$ cat src/rtl/mostrador_pkg.sv
// Shared constants and types for the 4-digit multiplexed 7-segment scanner.
package mostrador_pkg;
    localparam logic [6:0] SEG_BLANK = 7'h7F;
    localparam logic [3:0] DIG_OFF   = 4'hF;

    typedef enum logic {ST_BLANK, ST_DRIVE} scan_state_e;

    typedef logic [1:0] digit_idx_t;

    // Active-low one-hot digit select for the given index.
    function automatic logic [3:0] dig_sel(input digit_idx_t idx);
        return ~(4'b0001 << idx);
    endfunction
endpackage

$ cat src/rtl/scan_timer.sv
// Slot counter, digit index and frame-start pulse for the display scanner.
module scan_timer
    import mostrador_pkg::*;
#(
    parameter logic [15:0] DIV = 16'd50000
) (
    input  logic        clk,
    input  logic        rst_n,
    output logic [15:0] cnt_o,
    output digit_idx_t  idx_o,
    output logic        frame_done_o
);
    logic [15:0] cnt_q, cnt_d;
    digit_idx_t  idx_q, idx_d;
    logic        started_q, started_d;
    logic        frame_done_q, frame_done_d;
    logic        wrap;

    always_comb begin
        wrap         = (cnt_q == DIV - 16'd1);
        cnt_d        = wrap ? 16'd0 : cnt_q + 16'd1;
        idx_d        = wrap ? idx_q + 2'd1 : idx_q;
        // The first frame after reset has no preceding frame to mark.
        started_d    = started_q | (wrap && idx_q == 2'd3);
        frame_done_d = (cnt_q == 16'd0) && (idx_q == 2'd0) && started_q;
    end

    always_ff @(posedge clk or negedge rst_n) begin
        if (!rst_n) begin
            cnt_q        <= 16'd0;
            idx_q        <= 2'd0;
            started_q    <= 1'b0;
            frame_done_q <= 1'b0;
        end else begin
            cnt_q        <= cnt_d;
            idx_q        <= idx_d;
            started_q    <= started_d;
            frame_done_q <= frame_done_d;
        end
    end

    assign cnt_o        = cnt_q;
    assign idx_o        = idx_q;
    assign frame_done_o = frame_done_q;
endmodule

$ cat src/rtl/mostrador_scan_ctrl.sv
// 4-digit common-anode display scanner with per-slot blank interval.
// Optional blink support is compiled in with BLINK_MOSTRADOR_EN.
module mostrador_scan_ctrl
    import mostrador_pkg::*;
#(
    parameter logic [15:0] DIV          = 16'd50000,
    parameter logic [15:0] BLANK_CYC    = 16'd500,
    parameter logic [7:0]  BLINK_FRAMES = 8'd50
) (
    input  logic        CLK,
    input  logic        RST_N,
    input  logic [6:0]  PAT0,
    input  logic [6:0]  PAT1,
    input  logic [6:0]  PAT2,
    input  logic [6:0]  PAT3,
    input  logic [3:0]  DP_IN,
    input  logic [3:0]  DIG_EN,
`ifdef BLINK_MOSTRADOR_EN
    input  logic        BLINK,
`endif
    output logic [6:0]  SEGs,
    output logic        SEG_P,
    output logic        SEG_D1,
    output logic        SEG_D2,
    output logic        SEG_D3,
    output logic        SEG_D4,
    output logic        FRAME_DONE,
    output scan_state_e dbg_state
);
    logic [15:0] cnt;
    digit_idx_t  idx;
    logic        frame_done;

    scan_timer #(.DIV(DIV)) u_timer (
        .clk          (CLK),
        .rst_n        (RST_N),
        .cnt_o        (cnt),
        .idx_o        (idx),
        .frame_done_o (frame_done)
    );

    scan_state_e state_q, state_d;
    logic [6:0]  pat_q, pat_d;
    logic        dp_q, dp_d;
    logic        show_q, show_d;
    logic [6:0]  segs_q, segs_d;
    logic        segp_q, segp_d;
    logic [3:0]  dig_q, dig_d;
    logic [6:0]  pat_mux;
    logic        visible;

`ifdef BLINK_MOSTRADOR_EN
    logic       phase_q, phase_d;
    logic [7:0] frame_cnt_q, frame_cnt_d;

    always_comb begin
        phase_d     = phase_q;
        frame_cnt_d = frame_cnt_q;
        if (frame_done) begin
            if (!BLINK) begin
                phase_d     = 1'b1;
                frame_cnt_d = 8'd0;
            end else if (frame_cnt_q + 8'd1 == BLINK_FRAMES) begin
                phase_d     = ~phase_q;
                frame_cnt_d = 8'd0;
            end else begin
                frame_cnt_d = frame_cnt_q + 8'd1;
            end
        end
        visible = ~BLINK | phase_q;
    end

    always_ff @(posedge CLK or negedge RST_N) begin
        if (!RST_N) begin
            phase_q     <= 1'b1;
            frame_cnt_q <= 8'd0;
        end else begin
            phase_q     <= phase_d;
            frame_cnt_q <= frame_cnt_d;
        end
    end
`else
    assign visible = 1'b1;
`endif

    always_comb begin
        case (idx)
            2'd0:    pat_mux = PAT0;
            2'd1:    pat_mux = PAT1;
            2'd2:    pat_mux = PAT2;
            default: pat_mux = PAT3;
        endcase
    end

    always_comb begin
        state_d = state_q;
        pat_d   = pat_q;
        dp_d    = dp_q;
        show_d  = show_q;
        segs_d  = SEG_BLANK;
        segp_d  = 1'b1;
        dig_d   = DIG_OFF;
        case (state_q)
            ST_BLANK: begin
                // Inputs are sampled once per slot so a digit never tears.
                if (cnt == BLANK_CYC) begin
                    state_d = ST_DRIVE;
                    pat_d   = pat_mux;
                    dp_d    = DP_IN[idx];
                    show_d  = DIG_EN[idx] & visible;
                end
            end
            default: begin
                if (cnt == 16'd0) state_d = ST_BLANK;
            end
        endcase
        if (state_d == ST_DRIVE && show_d) begin
            segs_d = pat_d;
            segp_d = ~dp_d;
            dig_d  = dig_sel(idx);
        end
    end

    always_ff @(posedge CLK or negedge RST_N) begin
        if (!RST_N) begin
            state_q <= ST_BLANK;
            pat_q   <= SEG_BLANK;
            dp_q    <= 1'b0;
            show_q  <= 1'b0;
            segs_q  <= SEG_BLANK;
            segp_q  <= 1'b1;
            dig_q   <= DIG_OFF;
        end else begin
            state_q <= state_d;
            pat_q   <= pat_d;
            dp_q    <= dp_d;
            show_q  <= show_d;
            segs_q  <= segs_d;
            segp_q  <= segp_d;
            dig_q   <= dig_d;
        end
    end

    assign SEGs       = segs_q;
    assign SEG_P      = segp_q;
    assign SEG_D1     = dig_q[0];
    assign SEG_D2     = dig_q[1];
    assign SEG_D3     = dig_q[2];
    assign SEG_D4     = dig_q[3];
    assign FRAME_DONE = frame_done;
    assign dbg_state  = state_q;

    a_one_select: assert property (@(posedge CLK) disable iff (!RST_N)
        $countones(~dig_q) <= 1);
    a_params_legal: assert property (@(posedge CLK)
        (BLANK_CYC != 16'd0) && (DIV > BLANK_CYC) && (BLINK_FRAMES != 8'd0));
endmodule

$ cat config.mk
export PLATFORM = ihp-sg13g2
export DESIGN_NAME = mostrador_scan_ctrl
export DESIGN_NICKNAME = d
export VERILOG_FILES = /design/src/rtl/mostrador_pkg.sv /design/src/rtl/scan_timer.sv /design/src/rtl/mostrador_scan_ctrl.sv
export SDC_FILE = /design/constraint.sdc
export NUM_CORES = 1
export LEC_CHECK = 0
export BUFFER_PORTS_ARGS = -buffer_cell sg13g2_buf_2
export CAP_MARGIN = 30
export CORE_UTILIZATION = 31
export CTS_CLUSTER_DIAMETER = 80
export DETAILED_ROUTE_END_ITERATION = 10
export RECOVER_POWER = 25
export SETUP_SLACK_MARGIN = 0.15
export SYNTH_ARGS = -nofsm -noshare
export SYNTH_HDL_FRONTEND = slang
export SYNTH_SLANG_ARGS = --single-unit
$ cat constraint.sdc
create_clock -name CLK -period 1.4 [get_ports CLK]
set_input_delay 0.14 -clock CLK [delete_from_list [all_inputs] [get_ports CLK]]
set_output_delay 0.14 -clock CLK [all_outputs]
set_load 0.005 [all_outputs]
# --- Word level (Yosys, flattened, before mapping) ---
# Index checks and enable logic that the tools add are counted.
word_totals:
  in_bits: 38
  elab_cells: 47
  register_bits: 42
  output_inout_bits: 14
classes:
  reduce_logical: 6
  bitwise_logic: 3
  n_lt_le_gt_ge: 1
  shifts: 1
  n_eq_ne: 5
  n_addsub: 2
  mux: 18
op_table:
  columns: ["cell", "count"]
  rows:
  - ["7-bit 2-to-1 mux", 3]
  - ["7-bit case mux with 3 select lines", 1]
  - ["16-bit by 1-bit adder with 16-bit output (second input constant)", 1]
  - ["16-bit equality test (second input constant)", 1]
  - ["16-bit by 9-bit equality test with 1-bit output (second input constant)", 1]
  - ["16-bit zero test", 1]
  - ["16-bit 2-to-1 mux", 1]
  - ["1-bit 2-to-1 mux", 10]
  - ["1-bit binary-select mux with 2-bit select", 2]
  - ["2-bit equality test (second input constant)", 2]
  - ["1-bit logical AND", 4]
  - ["4-bit 2-to-1 mux", 1]
  - ["4-bit inverter", 1]
  - ["1-bit by 2-bit << shifter with 4-bit output (first input constant)", 1]
  - ["2-bit by 3-bit less-than comparator with 1-bit output (second input constant)", 1]
  - ["2-bit by 1-bit adder with 2-bit output (second input constant)", 1]
  - ["2-bit by 1-bit equality test with 1-bit output (second input constant)", 1]
  - ["2-bit zero test", 1]
  - ["1-bit inverter", 1]
  - ["1-bit bitwise OR", 1]

# --- Depth between registers and ports, before layout ---
depth:
  depth_word: 6
  ltp_mapped: 6
  depth_no_buf: 4

# --- By module ---
# From an unflattened synthesis, not the netlist that was laid out.
hier_totals:
  hier_cells: 232
  hier_area_um2: 4129.6
by_module_without_submodules:
  columns: ["module", "instances", "cells_per_inst", "seq_area_each_um2", "area_each_um2"]
  rows:
  - ["mostrador_scan_ctrl", 1, 148, 1077.8, 2473.0]
  - ["scan_timer", 1, 84, 979.8, 1656.5]

# --- Least setup slack after synthesis ---
# No wires, ideal clock.
synth_path:
  kind: "register to register"
  startpoint: "reg u_timer.cnt_q[10] (netlist: u_timer.cnt_o[10])"
  endpoint: "reg dp_q"
  arrival_time_ns: 1.002
  path_stages_with_launch: 6
  path_buffers: 1
  setup_slack_ns: 0.276
  cell_sequence: "dfrbpq_1 nor4_1 inv_1 nor4_1 buf_2 mux2_1"
synth_via:
  elab_chain_cells: 3
synth_lines:
  columns: ["item", "line", "source"]
  rows:
  - ["start: declaration", "scan_timer.sv:13", "logic [15:0] cnt_q, cnt_d;"]
  - ["start signal: assignment", "scan_timer.sv:35", "cnt_q <= cnt_d;"]
  - ["16-bit by 9-bit equality test with 1-bit output", "mostrador_scan_ctrl.sv:106", "if (cnt == BLANK_CYC) begin"]
  - ["1-bit 2-to-1 mux", "mostrador_scan_ctrl.sv:106", null]
  - ["1-bit 2-to-1 mux", "mostrador_scan_ctrl.sv:103", "case (state_q)"]
  - ["via dp_d", "mostrador_scan_ctrl.sv:44", "logic dp_q, dp_d;"]
  - ["end signal: assignment", "mostrador_scan_ctrl.sv:136", "dp_q <= dp_d;"]
  - ["end: declaration", "mostrador_scan_ctrl.sv:44", null]
# The timed path passes the listed nets, and every way through them passes these cells.
# A chain may end at the register's enable or synchronous reset.

# --- Final worst setup path ---
layout_path:
  startpoint: "reg u_timer.cnt_q[6] (netlist: u_timer.cnt_o[6])"
  endpoint: "reg u_timer.cnt_q[15] (netlist: u_timer.cnt_o[15])"
layout_via:
  elab_chain_cells: 2
  elab_cells_between_ends: 3
  cone_classes: "1 x add/sub; 1 x eq/ne; 1 x mux"
layout_lines:
  columns: ["item", "line", "source"]
  rows:
  - ["16-bit by 1-bit adder with 16-bit output / 16-bit equality test (equally long branches)", "scan_timer.sv:21, scan_timer.sv:20", null]
  - ["16-bit 2-to-1 mux (*)", "scan_timer.sv:21", "cnt_d = wrap ? 16'd0 : cnt_q + 16'd1;"]
  - ["via u_timer.cnt_d[15]", "scan_timer.sv:13", null]
# The timed path passes the listed nets; every way through them passes the cells marked *.

==> impl_metrics.ini <==
[timing]
period_needed_ns = 1.18
rsz0062_at_grt = true
final.setup.tns_ns = 0
maxSlewViolCount = 0
hold_viol = 0
setup_viol = 0
worstMarginPinSlew_ns = 0.322
clock_skew_ns = 0.0112
fmax_mhz = 848
layout_setup_ws_ns = 0.220
maxSlewHeadroom_pct = 87.2
drv_fanout = 0
post-route-period-util_pct = 84.3

[floorplan]
die_x_um = 145
design.core.area_um2 = 11600
num_rows = 28
boundaryPins = 52
die_y_um = 145
tap_cells = 0
start_util_pct = 32.5
dieArea_um2 = 21100

[logic_synthesis]
synth.most_common_cell = dfrbpq_1
ys_seq_elements = 42
seq_area_frac_synth_pct = 54.4
syn_inst = 194
synth_fp_nets = 232
ys_types = 26
synthTopCellsByArea = dfrbpq_1, mux4_1, xnor2_1
synth_warnings = 1
synth.top_cell.area_share_pct = 54.4
synth_commonest_cells = dfrbpq_1, inv_1, xnor2_1
synth_area_per_cell_um2 = 19.5
synth_flop_cell = dfrbpq_1
syn-cell-area_um2 = 3780
synth_top_cell_by_area = dfrbpq_1

[clock_tree]
ctsHtreeMaxLevel = 3
ctsLongestPathBuffers = 2
insertion_delay_ns = 0.23
cts-root-buf = buf_4
numCtsBuffers = 9
cts.reportedPaths.clkPinSlew_ns = 0.05
clkSinkCount = 42
cts_tree = built

[power]
p_comb_share_pct = 3.3
vdd_drop_max_mv = 5.24
leakage_nw = 457
p_int_mw = 1.89
p_switching_uw = 305
pwr-share-clk_pct = 23.8
seqPwrFrac_pct = 73.0
p_sw_share_pct = 13.9
total_power_mw = 2.20
power_density_nw_per_um2 = 481

[critical_path]
cpPeakStageDelay_ns = 0.32
reg2regPathDepth = 5
crit_type = reg -> reg
cp-end-kind = flip-flop
r2r_slack_ns = 0.22
crit_path_max_fanout = 5
cp_slowest_cell = nor4_1
critPathRequiredTime_ns = 1.51
crit_path_cell_trace = nand4_1 -> buf_1 -> nor4_1 -> nand3_1 -> a21oi_1
r2r-start = u_timer.cnt_o[6]
timing.rr.end = u_timer.cnt_o[15]
critPathLaunchType = flip-flop
crit_arrival_ns = 1.29

[global_routing]
grt_pass1_wl_um = 10700
grt_overflow = 0
grt_max_degree = 9
antenna_found_initial = 0
grt_usage_pct = 4.66
first_global_vias = 1680

[placement]
gp_congestion = 0.483
placed_cell_area_um2 = 4330
port_buffers = 51
post-place-ws_ns = 0.135
dpl.hpwl_um = 5350

[finish]
stdcell_area_um2 = 4560
multi_input_area_um2 = 1450
fillCellCount = 758
drive_above_1_share_pct = 26.6
diodes = 0
finalNetCount = 312
ff_latch_area_um2 = 2060
area_growth_pct = 20.7
post-route-util_pct = 39.2

[status]
status = complete, no violations

[route]
vias = 1572
routedWlPerCell_um = 24.7
vias_per_cell = 5.65
ant_nets = 0
drt_iter0_drc = 77
drtPass1Iterations = 4
wirelength_um = 6870
drc = 0

[hold_path]
min_path_type = in -> async

[run]
drv_cap = 0
sequential cells by signal, indices dropped and copies added (netlist names), 2 cells and up:
signal / cells
SEGs: 7
pat_q: 7
u_timer.cnt_o: 16
u_timer.idx_o: 2
dig_q: 4
through the flow:
stage          instances  hold WS [ns]
3_5_place_dp         260         0.276
2_1_floorplan        194         0.237
3_3_place_gp         260         0.276
5_1_grt              278         0.232
4_1_cts              276         0.148
6_report             278         0.237
layout by cell type, fill, tap and decap left out, types with 2 or more instances in the layout:
master,count
buf_2,56
inv_1,42
dfrbpq_1,41
buf_1,18
xnor2_1,14
nand4_1,13
buf_4,11
o21ai_1,10
mux4_1,9
nand2_1,9
nor2_1,8
mux2_1,8
nand3_1,6
nor3_1,5
a21oi_1,5
and2_1,4
nor4_1,3
a21o_1,3
nor4_2,2
xor2_1,2
how the worst max path moves through the flow:
| stage | start | to | slack (ns) | cells after the start |
|---|---|---|---|---|
| final | u_timer.cnt_o[6] | u_timer.cnt_o[15] | 0.22 | 5 |
| after global routing | u_timer.cnt_o[6] | u_timer.cnt_o[15] | 0.10 | 5 |
| after CTS | u_timer.cnt_o[10] | dig_q[2] | 0.16 | 6 |
| after detailed placement | u_timer.cnt_o[9] | pat_q[5] | 0.14 | 6 |
| after global placement | u_timer.cnt_o[2] | u_timer.idx_o[0] | 0.14 | 4 |
| after floorplan | u_timer.cnt_o[10] | dp_q | 0.28 | 5 |
cell families (layout without fill, tap and decap cells):
logic type / after synthesis / after routing / share of synthesized area (%)
buf+inv: 44 / 128 / 7.68
compound gates: 18 / 18 / 4.61
mux: 17 / 17 / 12.9
simple gates: 57 / 57 / 14.2
xor+xnor: 16 / 16 / 6.14
flops: 42 / 42 / 54.4
final cells by class:
type / instances / area share, %
multi-input combinational: 108 / 31.8
sequential: 42 / 45.1
clock inverter: 6 / 0.716
timing repair buffer: 77 / 15.1
clock buffer: 9 / 2.86
inverter: 36 / 4.29
worst max-delay path: cells and delay by family, from the launching register on:
kind	cells	cell delay, ns
flip-flops	1	0.24
AO/OA/AOI/OAI	1	0.09
AND/OR/NAND/NOR	3	0.60
buffers and inverters	1	0.13
layer usage:
layer   share of wire [%]  wire (um)  GRT usage [%]
Metal2                 58       4020           12.8
Metal3                 40       2770           6.60
Metal4                1.3         91              0
Metal5                  0          0              0
repair_timing:
item,4_1_cts,5_1_grt
hold buffers,0,0
setup endpoints to repair,10,28
resized for setup,1,8
pin swaps,1,2
setup buffers,1,2
endpoints found under the hold margin,0,0
power by group through the flow:
stage / sequential (mW) / clock, mW / combinational (mW)
after floorplan: 1.62 / 0 / 0.0157
after global placement: 1.62 / 0 / 0.0723
after detailed placement: 1.62 / 0 / 0.0736
after CTS: 1.60 / 0.539 / 0.0737
after global routing: 1.60 / 0.582 / 0.0789
final: 1.60 / 0.522 / 0.0717
Note: power is estimated with default switching activity, not from simulation.
